### src/rtl/mem_stage_ctrl_pkg.sv
// Shared definitions for the MEM-stage data-memory controller.
package mem_stage_pkg;

    typedef enum logic [1:0] {
        IDLE = 2'd0,
        RD   = 2'd1,
        WR   = 2'd2
    } state_t;

    // Byte lanes within a 32-bit word, little-endian.
    localparam logic [1:0] LANE_0 = 2'd0;  // bits [7:0]
    localparam logic [1:0] LANE_1 = 2'd1;  // bits [15:8]
    localparam logic [1:0] LANE_2 = 2'd2;  // bits [23:16]
    localparam logic [1:0] LANE_3 = 2'd3;  // bits [31:24]

    localparam int unsigned TIMEOUT_DEFAULT = 16;
    localparam int unsigned CNT_W           = 8;

endpackage

### src/rtl/mem_stage_ctrl_if.sv
// Request/acknowledge data-memory port between the MEM stage and memory.
interface mem_stage_ctrl_if #(
    parameter int unsigned ADDR_W = 32
) ();

    logic              mem_req;
    logic              mem_we;
    logic [ADDR_W-1:0] mem_addr;
    logic [31:0]       mem_wdata;
    logic [31:0]       mem_rdata;
    logic              mem_ack;

    modport master (
        output mem_req,
        output mem_we,
        output mem_addr,
        output mem_wdata,
        input  mem_rdata,
        input  mem_ack
    );

    modport slave (
        input  mem_req,
        input  mem_we,
        input  mem_addr,
        input  mem_wdata,
        output mem_rdata,
        output mem_ack
    );

endinterface

### src/rtl/mem_stage_ctrl_sb_merge.sv
// Replaces one byte lane of a 32-bit word; used for read-modify-write byte stores.
module sb_merge
    import mem_stage_pkg::*;
(
    input  logic [31:0] word,
    input  logic [7:0]  data_byte,
    input  logic [1:0]  lane,
    output logic [31:0] merged
);

    // Overwrite the selected lane, keep the other three bytes.
    always_comb begin
        merged = word;
        case (lane)
            LANE_0:  merged[7:0]   = data_byte;
            LANE_1:  merged[15:8]  = data_byte;
            LANE_2:  merged[23:16] = data_byte;
            LANE_3:  merged[31:24] = data_byte;
            default: merged        = word;
        endcase
    end

endmodule

### src/rtl/mem_stage_ctrl.sv
// MEM-stage controller: word loads, word stores and read-modify-write byte
// stores over a req/ack memory port, with pipeline stall and timeout handling.
module mem_stage_ctrl
    import mem_stage_pkg::*;
#(
    parameter int unsigned ADDR_W  = 32,
    parameter int unsigned TIMEOUT = TIMEOUT_DEFAULT
) (
    input  logic              clk,
    input  logic              rst,
    input  logic              mtrin,
    input  logic              mwin,
    input  logic              sbin,
    input  logic [ADDR_W-1:0] addr_in,
    input  logic [31:0]       wdata_in,
    output logic              stall,
    mem_stage_ctrl_if.master  mem,
    output logic [31:0]       ld_data,
    output logic              ld_valid,
    output logic              err
);

    localparam logic [CNT_W-1:0] CNT_LAST = CNT_W'(TIMEOUT - 1);

    state_t           state;
    state_t           state_next;
    logic             rmw;
    logic [1:0]       lane;
    logic [7:0]       byte_q;
    logic [CNT_W-1:0] cnt;
    logic             tmo_hit;
    logic [31:0]      merged;

    sb_merge u_merge (
        .word      (mem.mem_rdata),
        .data_byte (byte_q),
        .lane      (lane),
        .merged    (merged)
    );

    // State register.
    always_ff @(posedge clk) begin
        if (rst) begin
            state <= IDLE;
        end else begin
            state <= state_next;
        end
    end

    // Next state and stall; stall drops only in the cycle an access completes.
    always_comb begin
        state_next = state;
        stall      = 1'b0;
        tmo_hit    = (state != IDLE) && !mem.mem_ack && (cnt == CNT_LAST);
        case (state)
            IDLE: begin
                stall = mtrin | mwin;
                if (mtrin || mwin) begin
                    state_next = (mtrin || sbin) ? RD : WR;
                end
            end
            RD: begin
                stall = 1'b1;
                if (mem.mem_ack) begin
                    if (rmw) begin
                        state_next = WR;
                    end else begin
                        state_next = IDLE;
                        stall      = 1'b0;
                    end
                end else if (tmo_hit) begin
                    state_next = IDLE;
                    stall      = 1'b0;
                end
            end
            WR: begin
                stall = 1'b1;
                if (mem.mem_ack || tmo_hit) begin
                    state_next = IDLE;
                    stall      = 1'b0;
                end
            end
            default: state_next = IDLE;
        endcase
    end

    // Bus, timeout counter, load result and error flag.
    always_ff @(posedge clk) begin
        if (rst) begin
            mem.mem_req   <= 1'b0;
            mem.mem_we    <= 1'b0;
            mem.mem_addr  <= '0;
            mem.mem_wdata <= '0;
            ld_data       <= '0;
            ld_valid      <= 1'b0;
            err           <= 1'b0;
            cnt           <= '0;
            rmw           <= 1'b0;
            lane          <= '0;
            byte_q        <= '0;
        end else begin
            ld_valid <= 1'b0;
            case (state)
                IDLE: begin
                    if (mtrin || mwin) begin
                        mem.mem_req  <= 1'b1;
                        mem.mem_addr <= {addr_in[ADDR_W-1:2], 2'b00};
                        cnt          <= '0;
                        if (mtrin) begin
                            // A load wins over a simultaneous store, which is flagged.
                            mem.mem_we <= 1'b0;
                            rmw        <= 1'b0;
                            if (mwin) begin
                                err <= 1'b1;
                            end
                        end else if (sbin) begin
                            mem.mem_we <= 1'b0;
                            rmw        <= 1'b1;
                            lane       <= addr_in[1:0];
                            byte_q     <= wdata_in[7:0];
                        end else begin
                            mem.mem_we    <= 1'b1;
                            mem.mem_wdata <= wdata_in;
                            rmw           <= 1'b0;
                        end
                    end
                end
                RD: begin
                    if (mem.mem_ack) begin
                        if (rmw) begin
                            // Read half of a byte store: request stays up for the write.
                            mem.mem_we    <= 1'b1;
                            mem.mem_wdata <= merged;
                            cnt           <= '0;
                        end else begin
                            mem.mem_req <= 1'b0;
                            ld_data     <= mem.mem_rdata;
                            ld_valid    <= 1'b1;
                        end
                    end else if (tmo_hit) begin
                        mem.mem_req <= 1'b0;
                        err         <= 1'b1;
                        if (!rmw) begin
                            ld_data  <= '0;
                            ld_valid <= 1'b1;
                        end
                    end else begin
                        cnt <= cnt + 1'b1;
                    end
                end
                WR: begin
                    if (mem.mem_ack) begin
                        mem.mem_req <= 1'b0;
                    end else if (tmo_hit) begin
                        mem.mem_req <= 1'b0;
                        err         <= 1'b1;
                    end else begin
                        cnt <= cnt + 1'b1;
                    end
                end
                default: mem.mem_req <= 1'b0;
            endcase
        end
    end

endmodule

### src/flat_wrapper.sv
// flat-port wrapper written by rule: the top's interface ports become plain ports
module mem_stage_ctrl_flat import mem_stage_pkg::*;
#(
    parameter int unsigned ADDR_W  = 32,
    parameter int unsigned TIMEOUT = TIMEOUT_DEFAULT
)
  (clk, rst, mtrin, mwin, sbin, addr_in, wdata_in, stall, ld_data, ld_valid, err, mem_mem_req, mem_mem_we, mem_mem_addr, mem_mem_wdata, mem_mem_rdata, mem_mem_ack);
  mem_stage_ctrl_if #(.ADDR_W(ADDR_W)) mem_i ();
  input  logic clk;
  input  logic rst;
  input  logic mtrin;
  input  logic mwin;
  input  logic sbin;
  input  logic [ADDR_W-1:0] addr_in;
  input  logic [31:0] wdata_in;
  output logic stall;
  output logic [31:0] ld_data;
  output logic ld_valid;
  output logic err;
  output wire logic [$bits(mem_i.mem_req)-1:0] mem_mem_req;
  output wire logic [$bits(mem_i.mem_we)-1:0] mem_mem_we;
  output wire logic [$bits(mem_i.mem_addr)-1:0] mem_mem_addr;
  output wire logic [$bits(mem_i.mem_wdata)-1:0] mem_mem_wdata;
  input wire logic [$bits(mem_i.mem_rdata)-1:0] mem_mem_rdata;
  input wire logic [$bits(mem_i.mem_ack)-1:0] mem_mem_ack;
  assign mem_mem_req = mem_i.mem_req;
  assign mem_mem_we = mem_i.mem_we;
  assign mem_mem_addr = mem_i.mem_addr;
  assign mem_mem_wdata = mem_i.mem_wdata;
  assign mem_i.mem_rdata = mem_mem_rdata;
  assign mem_i.mem_ack = mem_mem_ack;
  mem_stage_ctrl #(.ADDR_W(ADDR_W), .TIMEOUT(TIMEOUT)) u_core (.clk(clk), .rst(rst), .mtrin(mtrin), .mwin(mwin), .sbin(sbin), .addr_in(addr_in), .wdata_in(wdata_in), .stall(stall), .mem(mem_i), .ld_data(ld_data), .ld_valid(ld_valid), .err(err));
endmodule
### config.mk
export PLATFORM = ihp-sg13g2
export DESIGN_NAME = mem_stage_ctrl_flat
export DESIGN_NICKNAME = d
export VERILOG_FILES = /design/src/rtl/mem_stage_ctrl_pkg.sv /design/src/rtl/mem_stage_ctrl_if.sv /design/src/rtl/mem_stage_ctrl_sb_merge.sv /design/src/rtl/mem_stage_ctrl.sv /design/src/flat_wrapper.sv
export SDC_FILE = /design/constraint.sdc
export NUM_CORES = 1
export LEC_CHECK = 0
export BUFFER_PORTS_ARGS = -buffer_cell sg13g2_buf_2
export CORE_ASPECT_RATIO = 1.4
export CORE_UTILIZATION = 34
export CTS_CLUSTER_SIZE = 4
export DETAILED_ROUTE_END_ITERATION = 7
export GPL_TIMING_DRIVEN = 0
export MAX_ROUTING_LAYER = Metal4
export PLACE_DENSITY_LB_ADDON = 0.08
export SYNTH_ARGS = -nofsm -noshare
export SYNTH_HDL_FRONTEND = slang
export SYNTH_HIERARCHICAL = 1
export SYNTH_SLANG_ARGS = --single-unit
export TNS_END_PERCENT = 20
### constraint.sdc
create_clock -name clk -period 1.5 [get_ports clk]
set_input_delay 0.225 -clock clk [delete_from_list [all_inputs] [get_ports clk]]
set_output_delay 0.225 -clock clk [all_outputs]
set_load 0.05 [all_outputs]
* Yosys cells after proc, flatten, opt, wreduce, memory -nomap -nowiden
Index checks and enable logic that the tools add are counted.
** Storage, ports and cells
- Register bits :: 119
- Input port bits :: 102
- Word-level logic and storage cells :: 116
** Operators by class
- Add/sub/neg operators :: 1
- Equality and inequality tests :: 20
- Mux-type cells :: 55
- Bitwise logic cells :: 4
- Reductions and logical operators :: 24
** Operators with widths (number)
- 2-to-1 mux 32 bit :: 9
- 2-to-1 mux 8 bit :: 9
- one-hot mux 32 bit (2 select lines) :: 1
- 2-to-1 mux 1 bit :: 24
- one-hot mux 8 bit (3 select lines) :: 1
- inequality test 2 bit, second input constant :: 7
- 2-to-1 mux 2 bit :: 6
- AND reduction 4 bit :: 3
- AND reduction 6 bit :: 2
- adder 8 x 1 -> 8 bit, second input constant :: 1
- == test 8 x 4 -> 1 bit, second input constant :: 1
- inequality test 2 x 1 -> 1 bit, second input constant :: 4
- nonzero test 2 bit :: 4
- == test 2 bit, second input constant :: 3
- inequality test 3 x 2 -> 1 bit, second input constant :: 2
- one-hot mux 1 bit (3 select lines) :: 2
- one-hot mux 2 bit (3 select lines) :: 1
- AND reduction 3 bit :: 2
- == test 2 x 1 -> 1 bit, second input constant :: 2
- zero test 2 bit :: 2
- one-hot mux 1 bit (2 select lines) :: 2
- AND reduction 2 bit :: 2
- OR reduction 2 bit :: 2
- logical OR 1 bit :: 3
- other kinds (6) :: 9

* Depth between registers and ports, before layout
- Depth after elaboration :: 6
- Depth in mapped cells :: 8

* Modules after synthesis
Netlist, hierarchy kept.
** By module, submodules not included
- mem_stage_ctrl :: instances 1, cells each 618, area an instance 10856.0 sq um
- sb_merge :: instances 1, cells each 38, area an instance 649.6 sq um

* Worst setup path after synthesis
OpenSTA, ideal clock, no wires.
- Path kind :: register to output
- From :: register u_core.state[1]
- To :: output port stall
- Arrival :: 1.096 ns
- Data required time :: 1.275 ns
- Path slack :: 0.179 ns
- Stages on the path, launching flop included :: 8
- Buffers on the path :: 3
- Path through :: dfrbpq_1 buf_8 nor2_2 buf_2 or4_1 buf_2 nand2_1 o21ai_1
** Between the ends
- Word-level cells in the longest chain between the ends :: 6
- Elaborated cells between the ends (all ways) :: 11
** RTL lines
- from (decl) :: line mem_stage_ctrl.sv:25 : state_t state;
- from (signal assigned) :: line mem_stage_ctrl.sv:46 : state <= state_next;
- nonzero test 2 bit :: line mem_stage_ctrl.sv:54 : tmo_hit = (state != IDLE) && !mem.mem_ack && (cnt == CNT_LAST);
- logical AND 1 bit (2 in a row) :: line mem_stage_ctrl.sv:54
- 2-to-1 mux 1 bit or logical OR 1 bit (tied branches) :: line mem_stage_ctrl.sv:71, mem_stage_ctrl.sv:78
- 2-to-1 mux 1 bit, on equally long branches :: line mem_stage_ctrl.sv:64, mem_stage_ctrl.sv:78
- one-hot mux 1 bit (3 select lines) * :: line mem_stage_ctrl.sv:55 : case (state)
- to (decl) :: line flat_wrapper.sv:16 : output logic stall;
Every way passes the cells marked *; elsewhere a longest branch is shown, timed or not.

* Worst setup path in the final report
- From :: register u_core.cnt[6]
- To :: output port stall
** Between the ends
- Word-level cells in the longest chain between the ends :: 5
- Elaborated cells between the ends (all ways) :: 7
** RTL lines
- from (decl) :: line mem_stage_ctrl.sv:30 : logic [CNT_W-1:0] cnt;
- from (signal assigned) :: line mem_stage_ctrl.sv:148 : cnt <= cnt + 1'b1;
- from (signal assigned) :: line mem_stage_ctrl.sv:158 : cnt <= cnt + 1'b1;
- == test 8 x 4 -> 1 bit * :: line mem_stage_ctrl.sv:54
- logical AND 1 bit * :: line mem_stage_ctrl.sv:54
- 2-to-1 mux 1 bit or logical OR 1 bit (tied branches) :: line mem_stage_ctrl.sv:71, mem_stage_ctrl.sv:78
- 2-to-1 mux 1 bit, on equally long branches :: line mem_stage_ctrl.sv:64, mem_stage_ctrl.sv:78
- one-hot mux 1 bit (3 select lines) * :: line mem_stage_ctrl.sv:55
Marked as above.

==> impl_metrics.json <==
{
  "cts_buffer_depth": 3,
  "tapCellCount": 0,
  "cts_max_level": 5,
  "hold_class": "primary input to flop",
  "die-area_sq_um": 48100,
  "stdcell_area_sq_um": 16500,
  "num-fill-cells": 2021,
  "io_buffers": 198,
  "metal2_length_mm": 17.7,
  "antenna_found_initial": 0,
  "start_util_pct": 34.4,
  "numCtsBuffers": 49,
  "critPathMaxFanout": 3,
  "fin_crit_ns": 1.51,
  "ir_worst_vdd_v": 0.00837,
  "power.density_nw_per_um2": 653,
  "drv_slew": 0,
  "grt_pass1_vias": 6550,
  "setup_viol": 1,
  "grt_usage_pct": 12.6,
  "fin_cells": 1112,
  "cp.arrival_ns": 1.29,
  "status": "finished, violations left",
  "vias": 6223,
  "worst_setup_path_end_kind": "output pin",
  "ff_latch_area_sq_um": 5840,
  "vias_per_cell": 5.60,
  "antenna_cells": 0,
  "first_pass_iters": 4,
  "placed_cells": 1025,
  "overflow": 0,
  "cts_root_buffer": "buf_8",
  "hpwl_mm": 26.5,
  "cp-start-kind": "flop",
  "cap_viol_max_count": 0,
  "avgSynthCellArea_sq_um": 17.5,
  "multi_input_area_sq_um": 5000,
  "finalHoldViolations": 0,
  "drv_fanout": 1,
  "drive_above_1_share_pct": 28.5,
  "setup_tns_ns": -0.0104,
  "crit_type": "flop to output pin",
  "synth_ff_type": "dfrbpq_1",
  "cts.sinks": 119,
  "rows": 57,
  "ys_seq_elements": 119,
  "die_x_um": 190,
  "cellLeakagePower_uw": 1.15,
  "nets": 1207,
  "route.metal4.wl_um": 905,
  "syn2layout_area_growth_pct": 43.7,
  "rsz0062_at_grt": "yes",
  "rr_startpoint": "u_core/cnt[6]",
  "dr_wl_metal3_mm": 14.3,
  "clk_latency_ns": 0.37,
  "first_iter_violations": 376,
  "hold_path_startpoint": "addr_in[25]",
  "gp_congestion": 0.702,
  "synth.cell_area_sq_um": 11500,
  "clk_pin_slew_ns": 0.02,
  "core-area_sq_um": 33400,
  "final.setup_skew_ns": 0.00733,
  "antenna_left": 0,
  "fmax_ghz": 0.662,
  "fin_ws_ns": -0.0104,
  "period_share_pct": 101,
  "synthCells": 656,
  "cts_tree": "built",
  "placed_cell_area_sq_um": 14500,
  "relSlewSlack_pct": 83.6,
  "grt_max_degree": 17,
  "violations": "fanout limit, setup timing",
  "avgRoutedWirePerCell_um": 29.6,
  "routed_wl_mm": 32.9,
  "ys_warn_count": 5,
  "synthDistinctLibCells": 33,
  "crit_path_start": "u_core/cnt[6]",
  "die_height_um": 253,
  "tightest_slew_ns": 0.412,
  "required_ns": 1.27,
  "ys_seq_area_share_pct": 50.7,
  "grt_pass1_wl_mm": 48.7,
  "drc": 0,
  "boundaryPins": 203
}
[final timing paths]
path | to | slack, ns | cells after the start
max | stall | -0.01 | 5
min | u_core/mem.mem_addr[25] | 0.03 | 3
max reg2reg | u_core/ld_valid | 0.01 | 13
min reg2reg | u_core/mem.mem_addr[14] | 0.29 | 2
[layout by cell type (no fill, tap or decap), types with 2 or more instances in the layout]
cell type,count
mux2_1,76
a22oi_1,36
a221oi_1,2
dfrbpq_2,4
nor2b_1,6
and2_1,16
or4_1,3
nand3b_1,33
buf_16,20
nand3_1,35
nand4_1,5
nor3_1,4
inv_1,16
tielo,2
nor2_1,7
o21ai_1,48
nand2_1,71
nand2b_1,6
buf_1,88
buf_4,12
nor2_2,2
and4_1,2
tiehi,119
buf_2,239
a21oi_1,99
dfrbpq_1,115
or2_1,2
buf_8,35
nand2_2,2
[area by class of cell]
type / count / share of cell area, %
Tie cell: 121 / 5.31
Timing Repair Buffer: 282 / 15.6
Sequential cell: 119 / 35.3
Clock inverter: 9 / 0.296
Buffer: 64 / 3.91
Clock buffer: 49 / 9.10
Multi-Input combinational cell: 461 / 30.3
Inverter: 7 / 0.230
[Yosys cell counts, drive strengths merged (3+ instances only)]
| master | n | area share, % |
|---|---|---|
| nand3b | 33 | 3.6 |
| buf | 67 | 5.5 |
| nor2 | 9 | 0.63 |
| nand2 | 73 | 4.6 |
| and2 | 16 | 1.3 |
| nand3 | 35 | 2.8 |
| nor2b | 7 | 0.55 |
| nor3 | 5 | 0.46 |
| o21ai | 48 | 3.8 |
| mux2 | 76 | 12 |
| a21oi | 99 | 7.8 |
| nand4 | 5 | 0.47 |
| dfrbpq | 119 | 51 |
| or4 | 3 | 0.38 |
| inv | 7 | 0.33 |
| a22oi | 36 | 3.4 |
| nand2b | 6 | 0.47 |
[report_power, final]
part,total (uW),internal (uW),switching (uW)
Combinational,1630,651,983
Sequential,4690,4600,92.7
Clock,4470,3170,1290
[registers in the layout (all words and copies together), names as in the netlist]
register,flops
u_core/byte_q,8
u_core/cnt,8
u_core/err,1
u_core/lane,2
u_core/ld_data,32
u_core/ld_valid,1
u_core/mem.mem_addr,30
u_core/mem.mem_req,1
u_core/mem.mem_wdata,32
u_core/mem.mem_we,1
u_core/rmw,1
u_core/state,2
[through the flow]
stage	hold slack, ns	setup WS (ns)	power [uW]	utilization (%)
final	0.0283	-0.0104	10800	49.5
after floorplan	0.292	0.179	5700	-
after global routing	0.00229	-0.118	11200	49.5
after global placement	0.286	0.0117	6180	42.4
after CTS	0.00234	-0.0994	10800	49.5
after detailed placement	0.289	-0.275	6250	43.5
[logic make-up (layout without fill, tap and decap cells)]
group                     after synthesis  in the layout  share of synthesized area (%)
DFF                                   119            119                           50.7
other                                   2            121                          0.126
and+or+nand+nor                       198            198                           16.0
AOI/OAI and AO/OA                     186            186                           15.3
xor gates and xnor gates                1              1                          0.126
muxes                                  76             76                           12.0
buffers and inverters                  74            411                           5.79
[worst max-delay path, cell delays in order (launching register included)]
cell and delay, ns:
dfrbpq_2 0.18, or4_1 0.22, or4_1 0.27, nand2_2 0.07, o21ai_1 0.07, buf_4 0.12
[layer usage]
layer   vias up  track usage [%]  part of all wire [%]
Metal2     2865             23.3                    54
Metal1     3215                -                     -
Metal4        0           0.0727                   2.7
Metal5        -                -                     0
Metal3      143             14.1                    43
[timing repair]
item / CTS / global route
hold endpoints to repair: 0 / 1
gates resized for setup: 36 / 20
hold buffers: 0 / 1
pin swaps: 8 / 7
setup buffers: 32 / 3
endpoints found under the setup margin: 46 / 91
No activity file was read; power rests on OpenSTA's default activity.
